===== src/rtl/rv_ctrl_pkg.sv =====
// Shared RV32I decode encodings and the packed per-lane control bundle.
// No logic of its own; used by rv32_decode_lane and decode_stage.
// Bundle layout: bit 26 illegal, [25:21] alu_op, then single-bit fields.
package rv_ctrl_pkg;

  localparam int CTRL_W = 27;

  // ALU operations
  localparam logic [4:0] ALU_ADD    = 5'b00000;
  localparam logic [4:0] ALU_SUB    = 5'b00001;
  localparam logic [4:0] ALU_SLL    = 5'b00010;
  localparam logic [4:0] ALU_SLT    = 5'b00011;
  localparam logic [4:0] ALU_SLTU   = 5'b00100;
  localparam logic [4:0] ALU_XOR    = 5'b00101;
  localparam logic [4:0] ALU_SRL    = 5'b00110;
  localparam logic [4:0] ALU_SRA    = 5'b00111;
  localparam logic [4:0] ALU_OR     = 5'b01000;
  localparam logic [4:0] ALU_AND    = 5'b01001;
  localparam logic [4:0] ALU_SRC1   = 5'b01010;
  localparam logic [4:0] ALU_MUL    = 5'b10011;
  localparam logic [4:0] ALU_MULH   = 5'b10100;
  localparam logic [4:0] ALU_MULHSU = 5'b10101;
  localparam logic [4:0] ALU_MULHU  = 5'b10110;
  localparam logic [4:0] ALU_DIV    = 5'b10111;
  localparam logic [4:0] ALU_DIVU   = 5'b11000;
  localparam logic [4:0] ALU_REM    = 5'b11001;
  localparam logic [4:0] ALU_REMU   = 5'b11010;

  // Major opcodes, inst[6:2]
  localparam logic [4:0] OPC_LOAD   = 5'h00;
  localparam logic [4:0] OPC_OPIMM  = 5'h04;
  localparam logic [4:0] OPC_AUIPC  = 5'h05;
  localparam logic [4:0] OPC_STORE  = 5'h08;
  localparam logic [4:0] OPC_OP     = 5'h0C;
  localparam logic [4:0] OPC_LUI    = 5'h0D;
  localparam logic [4:0] OPC_BRANCH = 5'h18;
  localparam logic [4:0] OPC_JALR   = 5'h19;
  localparam logic [4:0] OPC_JAL    = 5'h1B;
  localparam logic [4:0] OPC_SYSTEM = 5'h1C;

  typedef struct packed {
    logic       illegal;
    logic [4:0] alu_op;
    logic       reg_write;
    logic       alu_src0;
    logic       alu_src1;
    logic       mem_read;
    logic       mem_to_reg;
    logic       mem_write;
    logic       ls_byte;
    logic       ls_half;
    logic       load_unsigned;
    logic       u_type;
    logic [5:0] br;      // {bgeu,bltu,bge,blt,bne,beq}
    logic       jal;
    logic       jalr;
    logic       ecall;
    logic       ebreak;
    logic       mret;
  } ctrl_t;

  // Integer ALU op from funct3; alt selects SUB/SRA where it applies.
  function automatic logic [4:0] alu_from_funct3(input logic [2:0] f3, input logic alt);
    alu_from_funct3 = ALU_ADD;
    case (f3)
      3'd0: alu_from_funct3 = alt ? ALU_SUB : ALU_ADD;
      3'd1: alu_from_funct3 = ALU_SLL;
      3'd2: alu_from_funct3 = ALU_SLT;
      3'd3: alu_from_funct3 = ALU_SLTU;
      3'd4: alu_from_funct3 = ALU_XOR;
      3'd5: alu_from_funct3 = alt ? ALU_SRA : ALU_SRL;
      3'd6: alu_from_funct3 = ALU_OR;
      default: alu_from_funct3 = ALU_AND;
    endcase
  endfunction

  // Multiply/divide ALU op from funct3.
  function automatic logic [4:0] alu_m_op(input logic [2:0] f3);
    alu_m_op = ALU_MUL;
    case (f3)
      3'd0: alu_m_op = ALU_MUL;
      3'd1: alu_m_op = ALU_MULH;
      3'd2: alu_m_op = ALU_MULHSU;
      3'd3: alu_m_op = ALU_MULHU;
      3'd4: alu_m_op = ALU_DIV;
      3'd5: alu_m_op = ALU_DIVU;
      3'd6: alu_m_op = ALU_REM;
      default: alu_m_op = ALU_REMU;
    endcase
  endfunction

endpackage


===== src/rtl/rv32_decode_lane.sv =====
// Purpose: combinational RV32I decode of one instruction into a ctrl_t bundle.
// Latency: 0 cycles (pure combinational).
// Backpressure: none; RV32M_DECODE_EN enables the OP funct7=0000001 encodings.
module rv32_decode_lane
  import rv_ctrl_pkg::*;
(
  input  logic [31:0] inst,
  output ctrl_t       ctrl
);

  logic [4:0] opc;
  logic [2:0] f3;
  logic [6:0] f7;
  logic       ill;
  ctrl_t      dec;

  assign opc = inst[6:2];
  assign f3  = inst[14:12];
  assign f7  = inst[31:25];

  // Decode fields; any illegal encoding collapses the bundle to just the illegal flag.
  always_comb begin
    dec  = '0;
    ill  = 1'b0;
    ctrl = '0;
    if (inst[1:0] != 2'b11) begin
      ill = 1'b1;
    end else begin
      case (opc)
        OPC_OP: begin
          if (f7 == 7'b0000000 || f7 == 7'b0100000) begin
            dec.reg_write = 1'b1;
            dec.alu_op    = alu_from_funct3(f3, inst[30]);
          end
`ifdef RV32M_DECODE_EN
          else if (f7 == 7'b0000001) begin
            dec.reg_write = 1'b1;
            dec.alu_op    = alu_m_op(f3);
          end
`endif
          else begin
            ill = 1'b1;
          end
        end
        OPC_OPIMM: begin
          dec.reg_write = 1'b1;
          dec.alu_src1  = 1'b1;
          dec.alu_op    = alu_from_funct3(f3, inst[30] & (f3 == 3'd5));
        end
        OPC_LOAD: begin
          dec.reg_write  = 1'b1;
          dec.alu_src1   = 1'b1;
          dec.mem_read   = 1'b1;
          dec.mem_to_reg = 1'b1;
          dec.alu_op     = ALU_ADD;
          case (f3)
            3'd0: dec.ls_byte = 1'b1;
            3'd1: dec.ls_half = 1'b1;
            3'd2: begin end
            3'd4: begin dec.ls_byte = 1'b1; dec.load_unsigned = 1'b1; end
            3'd5: begin dec.ls_half = 1'b1; dec.load_unsigned = 1'b1; end
            default: ill = 1'b1;
          endcase
        end
        OPC_STORE: begin
          dec.mem_write = 1'b1;
          dec.alu_src1  = 1'b1;
          dec.alu_op    = ALU_ADD;
          case (f3)
            3'd0: dec.ls_byte = 1'b1;
            3'd1: dec.ls_half = 1'b1;
            3'd2: begin end
            default: ill = 1'b1;
          endcase
        end
        OPC_BRANCH: begin
          case (f3)
            3'd0: dec.br = 6'b000001;
            3'd1: dec.br = 6'b000010;
            3'd4: dec.br = 6'b000100;
            3'd5: dec.br = 6'b001000;
            3'd6: dec.br = 6'b010000;
            3'd7: dec.br = 6'b100000;
            default: ill = 1'b1;
          endcase
        end
        OPC_LUI: begin
          dec.reg_write = 1'b1;
          dec.alu_src1  = 1'b1;
          dec.u_type    = 1'b1;
          dec.alu_op    = ALU_SRC1;
        end
        OPC_AUIPC: begin
          dec.reg_write = 1'b1;
          dec.alu_src0  = 1'b1;
          dec.alu_src1  = 1'b1;
          dec.u_type    = 1'b1;
          dec.alu_op    = ALU_ADD;
        end
        OPC_JAL: begin
          dec.reg_write = 1'b1;
          dec.jal       = 1'b1;
        end
        OPC_JALR: begin
          dec.reg_write = 1'b1;
          dec.jalr      = 1'b1;
        end
        OPC_SYSTEM: begin
          if (f3 == 3'd0 && inst[19:7] == 13'd0) begin
            case (inst[31:20])
              12'h000: dec.ecall  = 1'b1;
              12'h001: dec.ebreak = 1'b1;
              12'h302: dec.mret   = 1'b1;
              default: ill = 1'b1;
            endcase
          end else begin
            ill = 1'b1;
          end
        end
        default: ill = 1'b1;
      endcase
    end
    if (ill) begin
      ctrl.illegal = 1'b1;
    end else begin
      ctrl = dec;
    end
  end

endmodule


===== src/rtl/decode_stage.sv =====
// Purpose: registered LANES-wide RV32I decode stage with 2-entry skid, flush and lane counter.
// Latency: 1 cycle from input handshake to out_valid.
// Backpressure: in_ready = !skid_full (registered); RV32M_DECODE_EN enables M-extension decode.
module decode_stage
  import rv_ctrl_pkg::*;
#(
  parameter int LANES = 1,
  parameter int CNT_W = 32
) (
  input  logic                    clk,
  input  logic                    rst,
  input  logic                    flush,
  input  logic                    in_valid,
  output logic                    in_ready,
  input  logic [LANES*32-1:0]     in_inst,
  input  logic [LANES*32-1:0]     in_pc,
  input  logic [LANES-1:0]        in_lane_vld,
  output logic                    out_valid,
  input  logic                    out_ready,
  output logic [LANES*CTRL_W-1:0] out_ctrl,
  output logic [LANES*32-1:0]     out_inst,
  output logic [LANES*32-1:0]     out_pc,
  output logic [LANES-1:0]        out_lane_vld,
  output logic [CNT_W-1:0]        dec_count
);

  logic [LANES*CTRL_W-1:0] in_ctrl;
  logic                    skid_vld;
  logic [LANES*CTRL_W-1:0] skid_ctrl;
  logic [LANES*32-1:0]     skid_inst;
  logic [LANES*32-1:0]     skid_pc;
  logic [LANES-1:0]        skid_lane_vld;
  logic                    accept;
  logic                    out_free;
  logic                    out_hs;
  logic [CNT_W-1:0]        lane_cnt;

  assign accept   = in_valid & in_ready;
  assign out_free = ~out_valid | out_ready;
  assign out_hs   = out_valid & out_ready;

  for (genvar g = 0; g < LANES; g++) begin : g_lane
    ctrl_t lane_ctrl;
    rv32_decode_lane u_dec (
      .inst (in_inst[32*g +: 32]),
      .ctrl (lane_ctrl)
    );
    assign in_ctrl[CTRL_W*g +: CTRL_W] = in_lane_vld[g] ? lane_ctrl : '0;
  end

  // Output register fed from skid first (older), else from the input; stalled accepts park in skid.
  always_ff @(posedge clk or posedge rst) begin
    if (rst) begin
      out_valid     <= 1'b0;
      in_ready      <= 1'b1;
      skid_vld      <= 1'b0;
      out_ctrl      <= '0;
      out_inst      <= '0;
      out_pc        <= '0;
      out_lane_vld  <= '0;
      skid_ctrl     <= '0;
      skid_inst     <= '0;
      skid_pc       <= '0;
      skid_lane_vld <= '0;
    end else if (flush) begin
      out_valid <= 1'b0;
      skid_vld  <= 1'b0;
      in_ready  <= 1'b1;
    end else if (out_free) begin
      in_ready <= 1'b1;
      if (skid_vld) begin
        out_valid    <= 1'b1;
        out_ctrl     <= skid_ctrl;
        out_inst     <= skid_inst;
        out_pc       <= skid_pc;
        out_lane_vld <= skid_lane_vld;
        skid_vld     <= 1'b0;
      end else if (accept) begin
        out_valid    <= 1'b1;
        out_ctrl     <= in_ctrl;
        out_inst     <= in_inst;
        out_pc       <= in_pc;
        out_lane_vld <= in_lane_vld;
      end else begin
        out_valid <= 1'b0;
      end
    end else if (accept) begin
      skid_vld      <= 1'b1;
      in_ready      <= 1'b0;
      skid_ctrl     <= in_ctrl;
      skid_inst     <= in_inst;
      skid_pc       <= in_pc;
      skid_lane_vld <= in_lane_vld;
    end
  end

  // Population count of valid lanes in the beat on the output.
  always_comb begin
    lane_cnt = '0;
    for (int i = 0; i < LANES; i++) begin
      lane_cnt = lane_cnt + CNT_W'(out_lane_vld[i]);
    end
  end

  // Delivered-lane counter; a flush cycle never counts even if out_ready is high.
  always_ff @(posedge clk or posedge rst) begin
    if (rst) begin
      dec_count <= '0;
    end else if (!flush && out_hs) begin
      dec_count <= dec_count + lane_cnt;
    end
  end

endmodule


===== config.mk =====
export PLATFORM = ihp-sg13g2
export DESIGN_NAME = decode_stage
export DESIGN_NICKNAME = d
export VERILOG_FILES = /design/src/rtl/rv_ctrl_pkg.sv /design/src/rtl/rv32_decode_lane.sv /design/src/rtl/decode_stage.sv
export SDC_FILE = /design/constraint.sdc
export NUM_CORES = 1
export LEC_CHECK = 0
export BUFFER_PORTS_ARGS = -buffer_cell sg13g2_buf_2
export CELL_PAD_IN_SITES_DETAIL_PLACEMENT = 1
export CELL_PAD_IN_SITES_GLOBAL_PLACEMENT = 1
export CORE_UTILIZATION = 46
export CTS_BUF_LIST = sg13g2_buf_4 sg13g2_buf_8
export DETAILED_ROUTE_END_ITERATION = 8
export PLACE_DENSITY = 0.87
export SYNTH_ARGS = -nofsm -noshare
export SYNTH_HDL_FRONTEND = slang
export SYNTH_SLANG_ARGS = --single-unit

===== constraint.sdc =====
create_clock -name clk -period 5.3 [get_ports clk]
set_input_delay 0.795 -clock clk [delete_from_list [all_inputs] [get_ports clk]]
set_output_delay 0.795 -clock clk [all_outputs]
set_load 0.01 [all_outputs]

# After elaboration in Yosys (flattened, before gate mapping)

Index checks and enable logic that the tools add are counted.

Add/subtract/negate cells: 1
$mul: 0
Divide/modulo/power cells: 0
$lt $le $gt $ge: 0
Equal/unequal tests: 20
Shift operators: 0
Multiplexer cells: 60
Bitwise logic cells: 7
Reduce and logical (&&, ||, !) cells: 25

Operators by type and width:

| cell                                                                    | number |
|---|---|
| 32-bit 2-to-1 mux                                                       | 4 |
| 27-bit 2-to-1 mux                                                       | 3 |
| 5-bit case mux with 7 select lines                                      | 2 |
| 26-bit 2-to-1 mux                                                       | 2 |
| 1-bit 2-to-1 mux                                                        | 39 |
| 6-bit case mux with 6 select lines                                      | 1 |
| 32-bit by 1-bit adder with 32-bit output                                | 1 |
| 5-bit equality test, second input constant                              | 4 |
| 5-bit by 4-bit equality test with 1-bit output, second input constant   | 3 |
| 5-bit case mux with 3 select lines                                      | 1 |
| 5-bit OR reduction                                                      | 3 |
| 13-bit logical NOT                                                      | 1 |
| 12-bit by 1-bit equality test with 1-bit output, second input constant  | 1 |
| 12-bit by 10-bit equality test with 1-bit output, second input constant | 1 |
| 3-bit equality test, second input constant                              | 4 |
| 12-bit logical NOT                                                      | 1 |
| 6-bit 2-to-1 mux                                                        | 2 |
| 6-bit OR reduction                                                      | 2 |
| 5-bit by 3-bit equality test with 1-bit output, second input constant   | 2 |
| 2-bit OR reduction                                                      | 4 |
| 7-bit by 6-bit equality test with 1-bit output, second input constant   | 1 |
| 7-bit logical NOT                                                       | 1 |
| 3-bit by 2-bit equality test with 1-bit output, second input constant   | 2 |
| 3-bit 2-to-1 mux                                                        | 2 |
| 18 further kinds                                                        | 26 |

Register bits after elaboration: 219
Latch bits: 0
Bits in writable memories: 0
Memory bits (read-only): 0
Input port bits: 70
Output and inout bits: 126
Logic and storage cells: 125
Memories kept: 0

# Depth between registers and ports, before layout

Gate-level depths: netlist (run 1).

Depth in word-level cells: 10
Gate-level depth with buffers: 9
Mapped depth without buffers: 6

# Hierarchy

Synthesis (run 1) repeated with hierarchy kept, for this count alone.

Cells, all modules: 839
Area total of the unflattened synthesis: 18697.4 µm²

By module, submodules not included:

| module           | times used | cells an instance | area an instance (µm²) | sequential area each (µm²) |
|---|---|---|---|---|
| decode_stage     | 1          | 732               | 17665.0                | 10728.5 |
| rv32_decode_lane | 1          | 107               | 1032.4                 | 0.0 |

# Worst setup path after synthesis (run 1)

OpenSTA, ideal clock, no wires.

Path type: input port to flip-flop
Start: input port flush
End: register dec_count[27]
Setup time: 0.123 ns
Data arrival time: 1.755 ns
Data required time: 5.177 ns
Path slack: 3.421 ns
Stages: 8
Buffers on the path: 2
Cell sequence: nand2b_2 -> nor3_2 -> and4_1 -> buf_8 -> and2_2 -> buf_8 -> nand4_1 -> xnor2_1

Cells in the longest elaborated chain, start to end: 2

Ends and longest elaborated chain:

| what                 | line                | RTL |
|---|---|---|
| start, declared      | decode_stage.sv:12  | `input logic flush,` |
| 1-bit logical NOT    | decode_stage.sv:109 | `end else if (!flush && out_hs) begin` |
| 1-bit logical AND    | decode_stage.sv:109 |  |
| end signal, assigned | decode_stage.sv:110 | `dec_count <= dec_count + lane_cnt;` |
| end, declared        | decode_stage.sv:24  | `output logic [CNT_W-1:0] dec_count` |

Every way passes these cells.
A chain may end at the register's enable or synchronous reset.

# Worst setup path in the final report (run 1)

Start: input port flush
End: register skid_inst[8]

Cells in the longest elaborated chain, start to end: 2

Ends and longest elaborated chain:

| what                                 | line               | RTL |
|---|---|---|
| 1-bit NOT (no source line)           | -                  |  |
| 3-bit AND reduction (no source line) | -                  |  |
| end signal, assigned                 | decode_stage.sv:91 | `skid_inst <= in_inst;` |
| end, declared                        | decode_stage.sv:30 | `logic [LANES*32-1:0] skid_inst;` |

Every way passes these cells.

==> metrics, run 1 <==
status finished clean; Final Hold Vio Count 0; initial antenna violation count 0; Layout area overhead 15.3%; DR vias 7570; Overflow after GRT 0; die width about 230 um; Metal4 Wirelength slightly above 600 um; Most Frequent Cell on Critical Path buf_1; crit-path cells buf_2 > nand2b_2 > or2_1 > or2_1 > buf_1 > buf_1 > buf_1 > buf_1 > buf_1 > mux2_1; Post-CTS Setup Bufs 0; worst relative slew slack 82.7%; DRT Wirelength between 30000 and 40000 um; # hold bufs at CTS 0; Metal3 WL post-DR 16100 um; Worst Hold Class flip-flop to flip-flop; fin crit share 44.1%; CP Class input port to flip-flop; CTS tree built; CP peak stage delay ~0.27 ns; clk_skew 0.0110 ns; CP top delay family buffers and inverters; syn_nets 1030; DP HPWL 29700 um; worst slew pin tran about 0.43 ns; cell area after synthesis 17800 um^2; share of cells above drive strength 1 19.1%; post-cts resize count 0; count of state elements after synthesis 215; GRT Util Overall 9.00%; routability cong. 0.538; Boundary Pins between 150 and 200; cell count after synthesis 960; Worst setup SP type input port; number of max-fanout violations in the final report 0; VDD IR-drop max ~0.0031 V; largest net degree at the start of global routing 9; CTS Buffer Depth 3; fin crit period approximately 2.3 ns; fill count 2458; Slowest cell on crit path buf_1; Hold Slack 0.279 ns; drt first pass iters 5; final core utilization 54.2%; DRC viols 0; die span in y 232 um; max-cap viol count 0; Worst Path Buf+Inv 6; Antenna Violating Nets Remaining 0; Yosys top cell area share 59.2%; drt first-iter violations 308; num rows 51; CP max FO 8; cell taking the most area after synthesis dfrbpq_1; Post-layout nets 1299; antenna cells 0; syn_area_per_cell 18.5 um^2; later-pin clock latency in the skew report 0.27 ns; routed vias/inst ~6; Worst Setup End Kind flip-flop; tap cells 0; RSZ-0062 raised after global routing no; yosys warns 1; Power Dens Cells 184 nW/um^2; area of the die 53700 um^2; Sink Count 215; multi-input logic area roughly 6500 um^2; H-tree levels 2; total core area 37800 um^2; Clock transition at path regs 0.03 ns; DR WL/cell 30.2 um; CTS root buf buf_8; Crit path required time 5.45 ns; number of global-route vias before repair 8069; first-pass GRT wire length 57500 um; CP arrival 2.49 ns; CTS Buf Count 32; setup tns final 0 ns; maximum operating frequency ~430 MHz; sequential area share after synthesis 59.2%; Leak 1090 nW; Area contributors post-synth dfrbpq_1 (59%), mux2_1 (6.2%), o21ai_1 (5.8%); Most used DFF post-synth dfrbpq_1; Initial Util 47.0%; Synth cell types 35; DRT Metal2 WL 20300 um; Buffers on Ports between 150 and 200; # setup viols final 0; Slew Limit Fails 0; Reg area 10500 um^2
through the flow:
| step | cell area [um^2] | total power [mW] | std cells | setup slack, ns |
|---|---|---|---|---|
| final | 20500 | 3.78 | 1229 | 2.96 |
| after global placement | 19700 | 2.94 | 1195 | 2.78 |
| after global routing | 20500 | 3.91 | 1229 | 2.80 |
| after floorplan | 17800 | 2.80 | 960 | 0.656 |
| after detailed placement | 19700 | 2.96 | 1195 | 2.68 |
| after CTS | 20500 | 3.80 | 1229 | 2.97 |
state kept, by name, summed over array words and instances (netlist names), 25 cells and up:
register,count
dec_count,32
out_inst,32
out_pc,32
skid_inst,32
skid_pc,32
out_ctrl,25
skid_ctrl,25
worst reg2reg max path, stage by stage, from the launching register on:
cell and delay [ns]:
dfrbpq_1 0.18, nand2b_1 0.09, nor2b_1 0.19, or3_1 0.22
buf_1 0.19, buf_1 0.15, buf_1 0.15, buf_1 0.14
buf_1 0.18, buf_1 0.19, nand2_1 0.09, o21ai_1 0.04
final cells by class:
type	instances	area share, %
Tie cell	1	0.0354
Inverter	24	0.646
Clock inverter	1	0.0265
Multi-Input combinational cell	650	31.7
Sequential cell	215	51.3
Timing Repair Buffer	305	12.5
Clock buffer	33	3.79
placed cells by master (no fill, tap or decap), types with 33 or more instances in the layout:
cell type	synthesis	layout
dfrbpq_1	215	215
buf_2	23	194
nand2_1	137	137
o21ai_1	114	114
buf_1	39	111
a21oi_1	103	103
nor2b_1	65	65
mux2_1	61	61
nor2_1	36	36
buf_8	2	33
Yosys cell counts, drive strengths merged, types with 11 or more instances:
cell	number
a21oi	103
nand3	19
nand2b	11
o21ai	114
inv	24
dfrbpq	215
xnor2	24
nand2	137
buf	70
nor2	36
nor2b	66
mux2	61
final timing paths:
kind / from / end / slack (ns) / cells after the start
worst max-delay path: flush / skid_inst[8]$_DFFE_PP0P_ / 2.96 / 10
worst min-delay path: out_pc[19]$_DFFE_PP0P_ / out_pc[19]$_DFFE_PP0P_ / 0.28 / 2
worst max register to register: in_ready$_DFFE_PP1P_ / out_inst[19]$_DFFE_PP0P_ / 3.34 / 11
worst min register to register: out_pc[19]$_DFFE_PP0P_ / out_pc[19]$_DFFE_PP0P_ / 0.28 / 2
max in group asynchronous: rst / out_inst[10]$_DFFE_PP0P_ / 3.15 / 7
min in group asynchronous: rst / skid_pc[20]$_DFFE_PP0P_ / 0.83 / 2
per-layer routing:
layer	share of wire, %	track usage [%]
Metal5	0	0
Metal4	1.7	0
Metal3	43	13.9
Metal2	55	23.1
report_power, final:
part	switching [mW]	internal [mW]	total, mW
clock network	0.387	0.459	0.847
registers	0.0859	2.49	2.58
logic	0.187	0.174	0.361
kinds of logic after synthesis:
group,share of synthesized area (%)
flops,59.2
xor+xnor,2.61
compound gates,12.0
simple gates,15.7
other cells,0.0408
buf+inv,4.26
mux,6.22
Power figures use the tool's default switching activity.
==> inputs of run 2 (changes only) <==
clock period = 2.4 ns   (was 5.3 ns; I/O delays follow)
==> run 2 against run 1 <==
  * Non-clock buffer count increased by 15
  * Combinational power increased by 130%
  * Worst hold slack got worse by 0.039 ns
  * Clock skew increased by 0.0011 ns
  * Final cell count increased by 1.2%
  * Routed wire length increased by 1.2%
  * Power increased by 120%
  * Cell area increased by 0.73%
  * Global-route usage about the same
  * Die area unchanged
  * Critical endpoint is now out_inst[18]$_DFFE_PP0P_
==> metrics, run 2 (same netlist as run 1, synthesis figures left out) <==
status finished clean; tap cells 0 (unchanged); setup tns final 0 ns (unchanged); FF-to-FF End out_inst[18]$_DFFE_PP0P_; GRT Util Overall 8.99% (-0.012 points); RSZ-0062 raised after global routing no; Final Hold Vio Count 0 (unchanged); CTS root buf buf_8; die width 232 um (unchanged); number of global-route vias before repair 8087 (+0.22%); Post-layout nets 1314 (+1.2%); clk_skew 0.0120 ns (+0.00109 ns); DRC viols 0 (unchanged); CTS Buffer Depth 3 (unchanged); later-pin clock latency in the skew report 0.27 ns (about the same); share of cells above drive strength 1 19.6% (+0.49 points); Sink Count 215 (unchanged); drt first pass iters 4 (-1); Worst setup SP type flip-flop; Worst Hold Class input port to flip-flop; # setup viols final 0 (unchanged); CP arrival 1.81 ns (-0.68 ns); Layout area overhead 16.1%; antenna cells 0 (unchanged); DR WL/cell 30.2 um (about the same); Initial Util 47.0% (unchanged); worst slew pin tran 0.470 ns (+0.0351 ns); number of max-fanout violations in the final report 0 (unchanged); CTS tree built; Leak 1080 nW (-0.54%); max-cap viol count 0 (unchanged); largest net degree at the start of global routing 9 (unchanged); first-pass GRT wire length 57600 um (+0.22%); Overflow after GRT 0 (unchanged); DRT Wirelength 37500 um (+1.2%); Worst Setup End Kind flip-flop; Power Total 8.37 mW (+120%); CP Class flip-flop to flip-flop; R2R Path Start skid_vld$_DFFE_PP0P_; min-delay src flush; Reg2Reg Depth 9 (-2); reg-to-reg slack, setup 0.73 ns (-2.61 ns); leading cell types in the layout, fill and taps excluded dfrbpq_1 (215), buf_2 (200), nand2_1 (137), buf_1 (118), o21ai_1 (114); Clock transition at path regs 0.03 ns (about the same); Boundary Pins 196 (unchanged); DR vias 7606 (+0.48%); Crit path required time 2.54 ns (-2.91 ns); initial antenna violation count 0 (unchanged); drt first-iter violations 330 (+7.1%); die span in y 232 um (unchanged); Power Dens Cells 405 nW/um^2 (+120%); routability cong. 0.533 (-0.97%); Worst Hold End out_valid$_DFFE_PP0P_; Hold Path Cell Cnt 2 (unchanged); fin crit share 69.4%; CP max FO 8 (unchanged); routed vias/inst 6.11 (-0.74%); Buffers on Ports 194 (unchanged); most common cell after layout, fill and taps aside dfrbpq_1; post-cts resize count 0 (unchanged); DP HPWL 30000 um (+0.96%); Antenna Violating Nets Remaining 0 (unchanged); Slew Limit Fails 0 (unchanged); num rows 51 (unchanged); Post-CTS Setup Bufs 0 (unchanged); CTS Buf Count 32 (unchanged); VDD IR-drop max 0.00633 V (+100%); area of the die 53700 um^2 (unchanged); worst relative slew slack 81.3% (-1.4 points); # hold bufs at CTS 0 (unchanged); H-tree levels 2 (unchanged); fin crit period 1.67 ns; total core area 37800 um^2 (unchanged); maximum operating frequency 601 MHz
[run 2: cell types whose count changed in the layout (fill, tap and decap cells not counted), sizes merged]
cell / before / now
buf: 338 / 353
[run 2: power by group]
group / total [mW] / switching (mW) / internal, mW
combinational: 0.817 / 0.427 / 0.390
clock: 1.87 / 0.858 / 1.01
sequential: 5.68 / 0.185 / 5.50
[run 2: area by class of cell]
cell class	count	area (um^2)
fillers	2429	17200
flip-flops and latches	215	10500
multi-input cells	650	6490
repair buffers	320	2710
clock buffers	33	778
inverters	24	138
tie cells	1	7.26
clock inverters	1	5.44
[run 2: worst max-delay path by stage]
stage,startpoint,endpoint,slack [ns],cells after the start
after detailed placement,flush,skid_pc[10]$_DFFE_PP0P_,0.63,7
after global routing,skid_vld$_DFFE_PP0P_,out_inst[18]$_DFFE_PP0P_,0.60,9
after floorplan,rst,dec_count[0]$_DFFE_PP0P_,0.89,1
after global placement,in_lane_vld,skid_ctrl[22]$_DFFE_PP0P_,0.68,7
after CTS,skid_vld$_DFFE_PP0P_,out_inst[18]$_DFFE_PP0P_,0.74,9
final,skid_vld$_DFFE_PP0P_,out_inst[18]$_DFFE_PP0P_,0.73,9
[run 2: critical path, cell delays in order, from the launching register on]
cell,delay (ns)
dfrbpq_1,0.27
buf_1,0.17
buf_1,0.19
buf_1,0.19
buf_1,0.18
buf_1,0.15
buf_1,0.18
nor2b_1,0.07
a21oi_1,0.09
o21ai_1,0.06
[run 2: metal layers]
layer	vias up	wire, um	GRT usage [%]
Metal1	4011	-	-
Metal5	-	0	0
Metal4	0	435	0.0162
Metal2	3531	21000	23.2
Metal3	64	16100	13.8
[run 2: metrics by stage]
stage	utilization [%]	hold slack [ns]	std cells	cell area, um^2	setup slack [ns]
floorplan	-	0.261	960	17800	0.888
global placement	52.5	0.269	1210	19900	0.684
detailed placement	52.5	0.273	1210	19900	0.633
CTS	54.6	0.225	1244	20700	0.742
global route	54.6	0.225	1244	20700	0.600
finish	54.6	0.240	1244	20700	0.735
==> inputs of run 3 (changes only) <==
CORE_UTILIZATION = 41   (was 46)
PLACE_DENSITY = 0.83   (was 0.87)
clock period = 1.44 ns   (was 2.4 ns; I/O delays follow)
==> run 3 against run 2 <==
  * Sequential cell count unchanged
  * Final cell count grew 2.9%
  * First-iteration DRC count rose by 4.5%
  * Non-clock buffer count grew 36
  * Combinational power grew 74%
  * Sequential share of layout area decreased by 1.2 points
  * Cell area rose by 2.4%
  * Clock power increased by 69%
  * Worst hold slack got worse by 0.16 ns
  * Maximum frequency is 23% higher
==> metrics, run 3 (same netlist as run 1, synthesis figures left out) <==
routed vias/inst 6.05 (-1.1%); antenna cells 0 (unchanged); Buffers on Ports 194 (unchanged); Clock transition at path regs 0.04 ns (about the same); FF-to-FF End dec_count[9]$_DFFE_PP0P_; DR vias 7741 (+1.8%); Layout area overhead 18.9%; DRT Wirelength 39300 um (+4.6%); reg-to-reg slack, setup 0.09 ns (-0.65 ns); DP HPWL 31600 um (+5.1%); # hold bufs at CTS 0 (unchanged); # setup viols final 0 (unchanged); CP arrival 1.50 ns (-0.31 ns); die span in y 243 um (+5.0%); Worst setup startpoint dec_count[0]$_DFFE_PP0P_; worst relative slew slack 86.4% (+5.1 points); drt first pass iters 4 (unchanged); Metal4 Wirelength 657 um (+51%); CTS tree built; number of global-route vias before repair 8343 (+3.2%); Worst Hold Class input port to flip-flop; CTS Buffer Depth 3 (unchanged); first-pass GRT wire length 59700 um (+3.7%); Post-layout nets 1350 (+2.7%); fin crit share 93.8% (+24 points); area of the die 59200 um^2 (+10%); Final Hold Vio Count 0 (unchanged); CP max FO 5 (-3); VDD IR-drop max 0.00648 V (+2.4%); fill count 2819 (+16%); CTS Buf Count 32 (unchanged); later-pin clock latency in the skew report 0.27 ns (about the same); Overflow after GRT 0 (unchanged); Reg2Reg Depth 7 (-2); DRT Metal2 WL 21500 um (+2.7%); worst slew pin tran 0.342 ns (-0.128 ns); clk_skew 0.00872 ns (-0.00333 ns); Power Dens Cells 664 nW/um^2 (+64%); Slew Limit Fails 0 (unchanged); Sink Count 215 (unchanged); R2R Path Start dec_count[0]$_DFFE_PP0P_; H-tree levels 2 (unchanged); Leak 1330 nW (+23%); maximum operating frequency 740 MHz (+23%); initial antenna violation count 0 (unchanged); Metal3 WL post-DR 17100 um (+5.9%); CTS root buf buf_8; leading cell types in the layout, fill and taps excluded buf_2 (217), dfrbpq_1 (215), nand2_1 (137), buf_1 (122), o21ai_1 (114); Worst Setup End Kind flip-flop; Hold Slack 0.0825 ns (-0.158 ns); Antenna Violating Nets Remaining 0 (unchanged); die width 243 um (+5.0%); most common cell after layout, fill and taps aside buf_2; GRT Util Overall 8.60% (-0.38 points); final core utilization 49.9% (-4.7 points); CP Capture Point dec_count[9]$_DFFE_PP0P_; number of max-fanout violations in the final report 0 (unchanged); Worst setup SP type flip-flop; post-route cell area 21200 um^2 (+2.4%); max-cap viol count 0 (unchanged); CP Class flip-flop to flip-flop; largest net degree at the start of global routing 9 (unchanged); Boundary Pins 196 (unchanged); routability cong. 0.508 (-4.6%); total core area 42400 um^2 (+12%); DRC viols 0 (unchanged); DR WL/cell 30.7 um (+1.7%); Placed Instance Area 20400 um^2 (+2.4%); Initial Util 41.9% (-5.1 points); num rows 54 (+5.9%); drt first-iter violations 345 (+4.5%); status finished clean; fin crit period 1.35 ns (-0.314 ns); Crit path required time 1.59 ns (-0.95 ns); share of cells above drive strength 1 21.7% (+2.1 points); tap cells 0 (unchanged)
run 3: per-layer routing:
layer   part of all wire [%]  track usage [%]
Metal5                0.0076                0
Metal4                   1.7           0.0664
Metal3                    43             13.6
Metal2                    55             21.5
run 3: how the worst min path moves through the flow:
stage	from	to	slack (ns)	depth (start not counted)
floorplan	skid_ctrl[26]$_DFFE_PP0P_	skid_ctrl[26]$_DFFE_PP0P_	0.26	2
global placement	dec_count[31]$_DFFE_PP0P_	dec_count[31]$_DFFE_PP0P_	0.27	1
detailed placement	out_inst[24]$_DFFE_PP0P_	out_inst[24]$_DFFE_PP0P_	0.28	2
CTS	flush	out_valid$_DFFE_PP0P_	0.07	2
global route	flush	out_valid$_DFFE_PP0P_	0.08	2
finish	flush	out_valid$_DFFE_PP0P_	0.08	2
run 3: power by group:
part	total (mW)	switching (mW)	internal, mW
registers	9.47	0.309	9.16
clock network	3.16	1.47	1.69
logic	1.42	0.727	0.689
total	14.0	2.50	11.5
run 3: area by class of cell:
class | instances | area, um^2 | share of cell area [%]
timing repair buffer | 356 | 3200 | 15.1
multi-input combinational | 650 | 6500 | 30.7
clock inverter | 1 | 5.44 | 0.0257
clock buffer | 33 | 778 | 3.68
inverter | 24 | 138 | 0.652
tie | 1 | 7.26 | 0.0343
sequential | 215 | 10500 | 49.8
run 3: metrics by stage:
stage / setup TNS [ns] / std cells / power (mW) / worst slack [ns]
4_1_cts: 0 / 1278 / 14.1 / 0.0745
3_3_place_gp: -1.62 / 1242 / 10.9 / -0.124
3_5_place_dp: -1.53 / 1244 / 11.0 / -0.134
6_report: 0 / 1280 / 14.0 / 0.0890
5_1_grt: -0.0118 / 1280 / 14.5 / -0.00970
2_1_floorplan: 0 / 960 / 10.2 / 0.0716
run 3: critical path, stage by stage, from the launching register on:
cell and delay, ns:
dfrbpq_1 0.24, nand4_1 0.14, nor3_2 0.20, buf_2 0.14, and3_1 0.15, and2_1 0.14
nand3_1 0.11, xnor2_1 0.10
run 3: repair_timing:
action	4_1_cts	5_1_grt
setup buffers	0	2
endpoints found under the setup margin	0	5
resized for setup	0	2
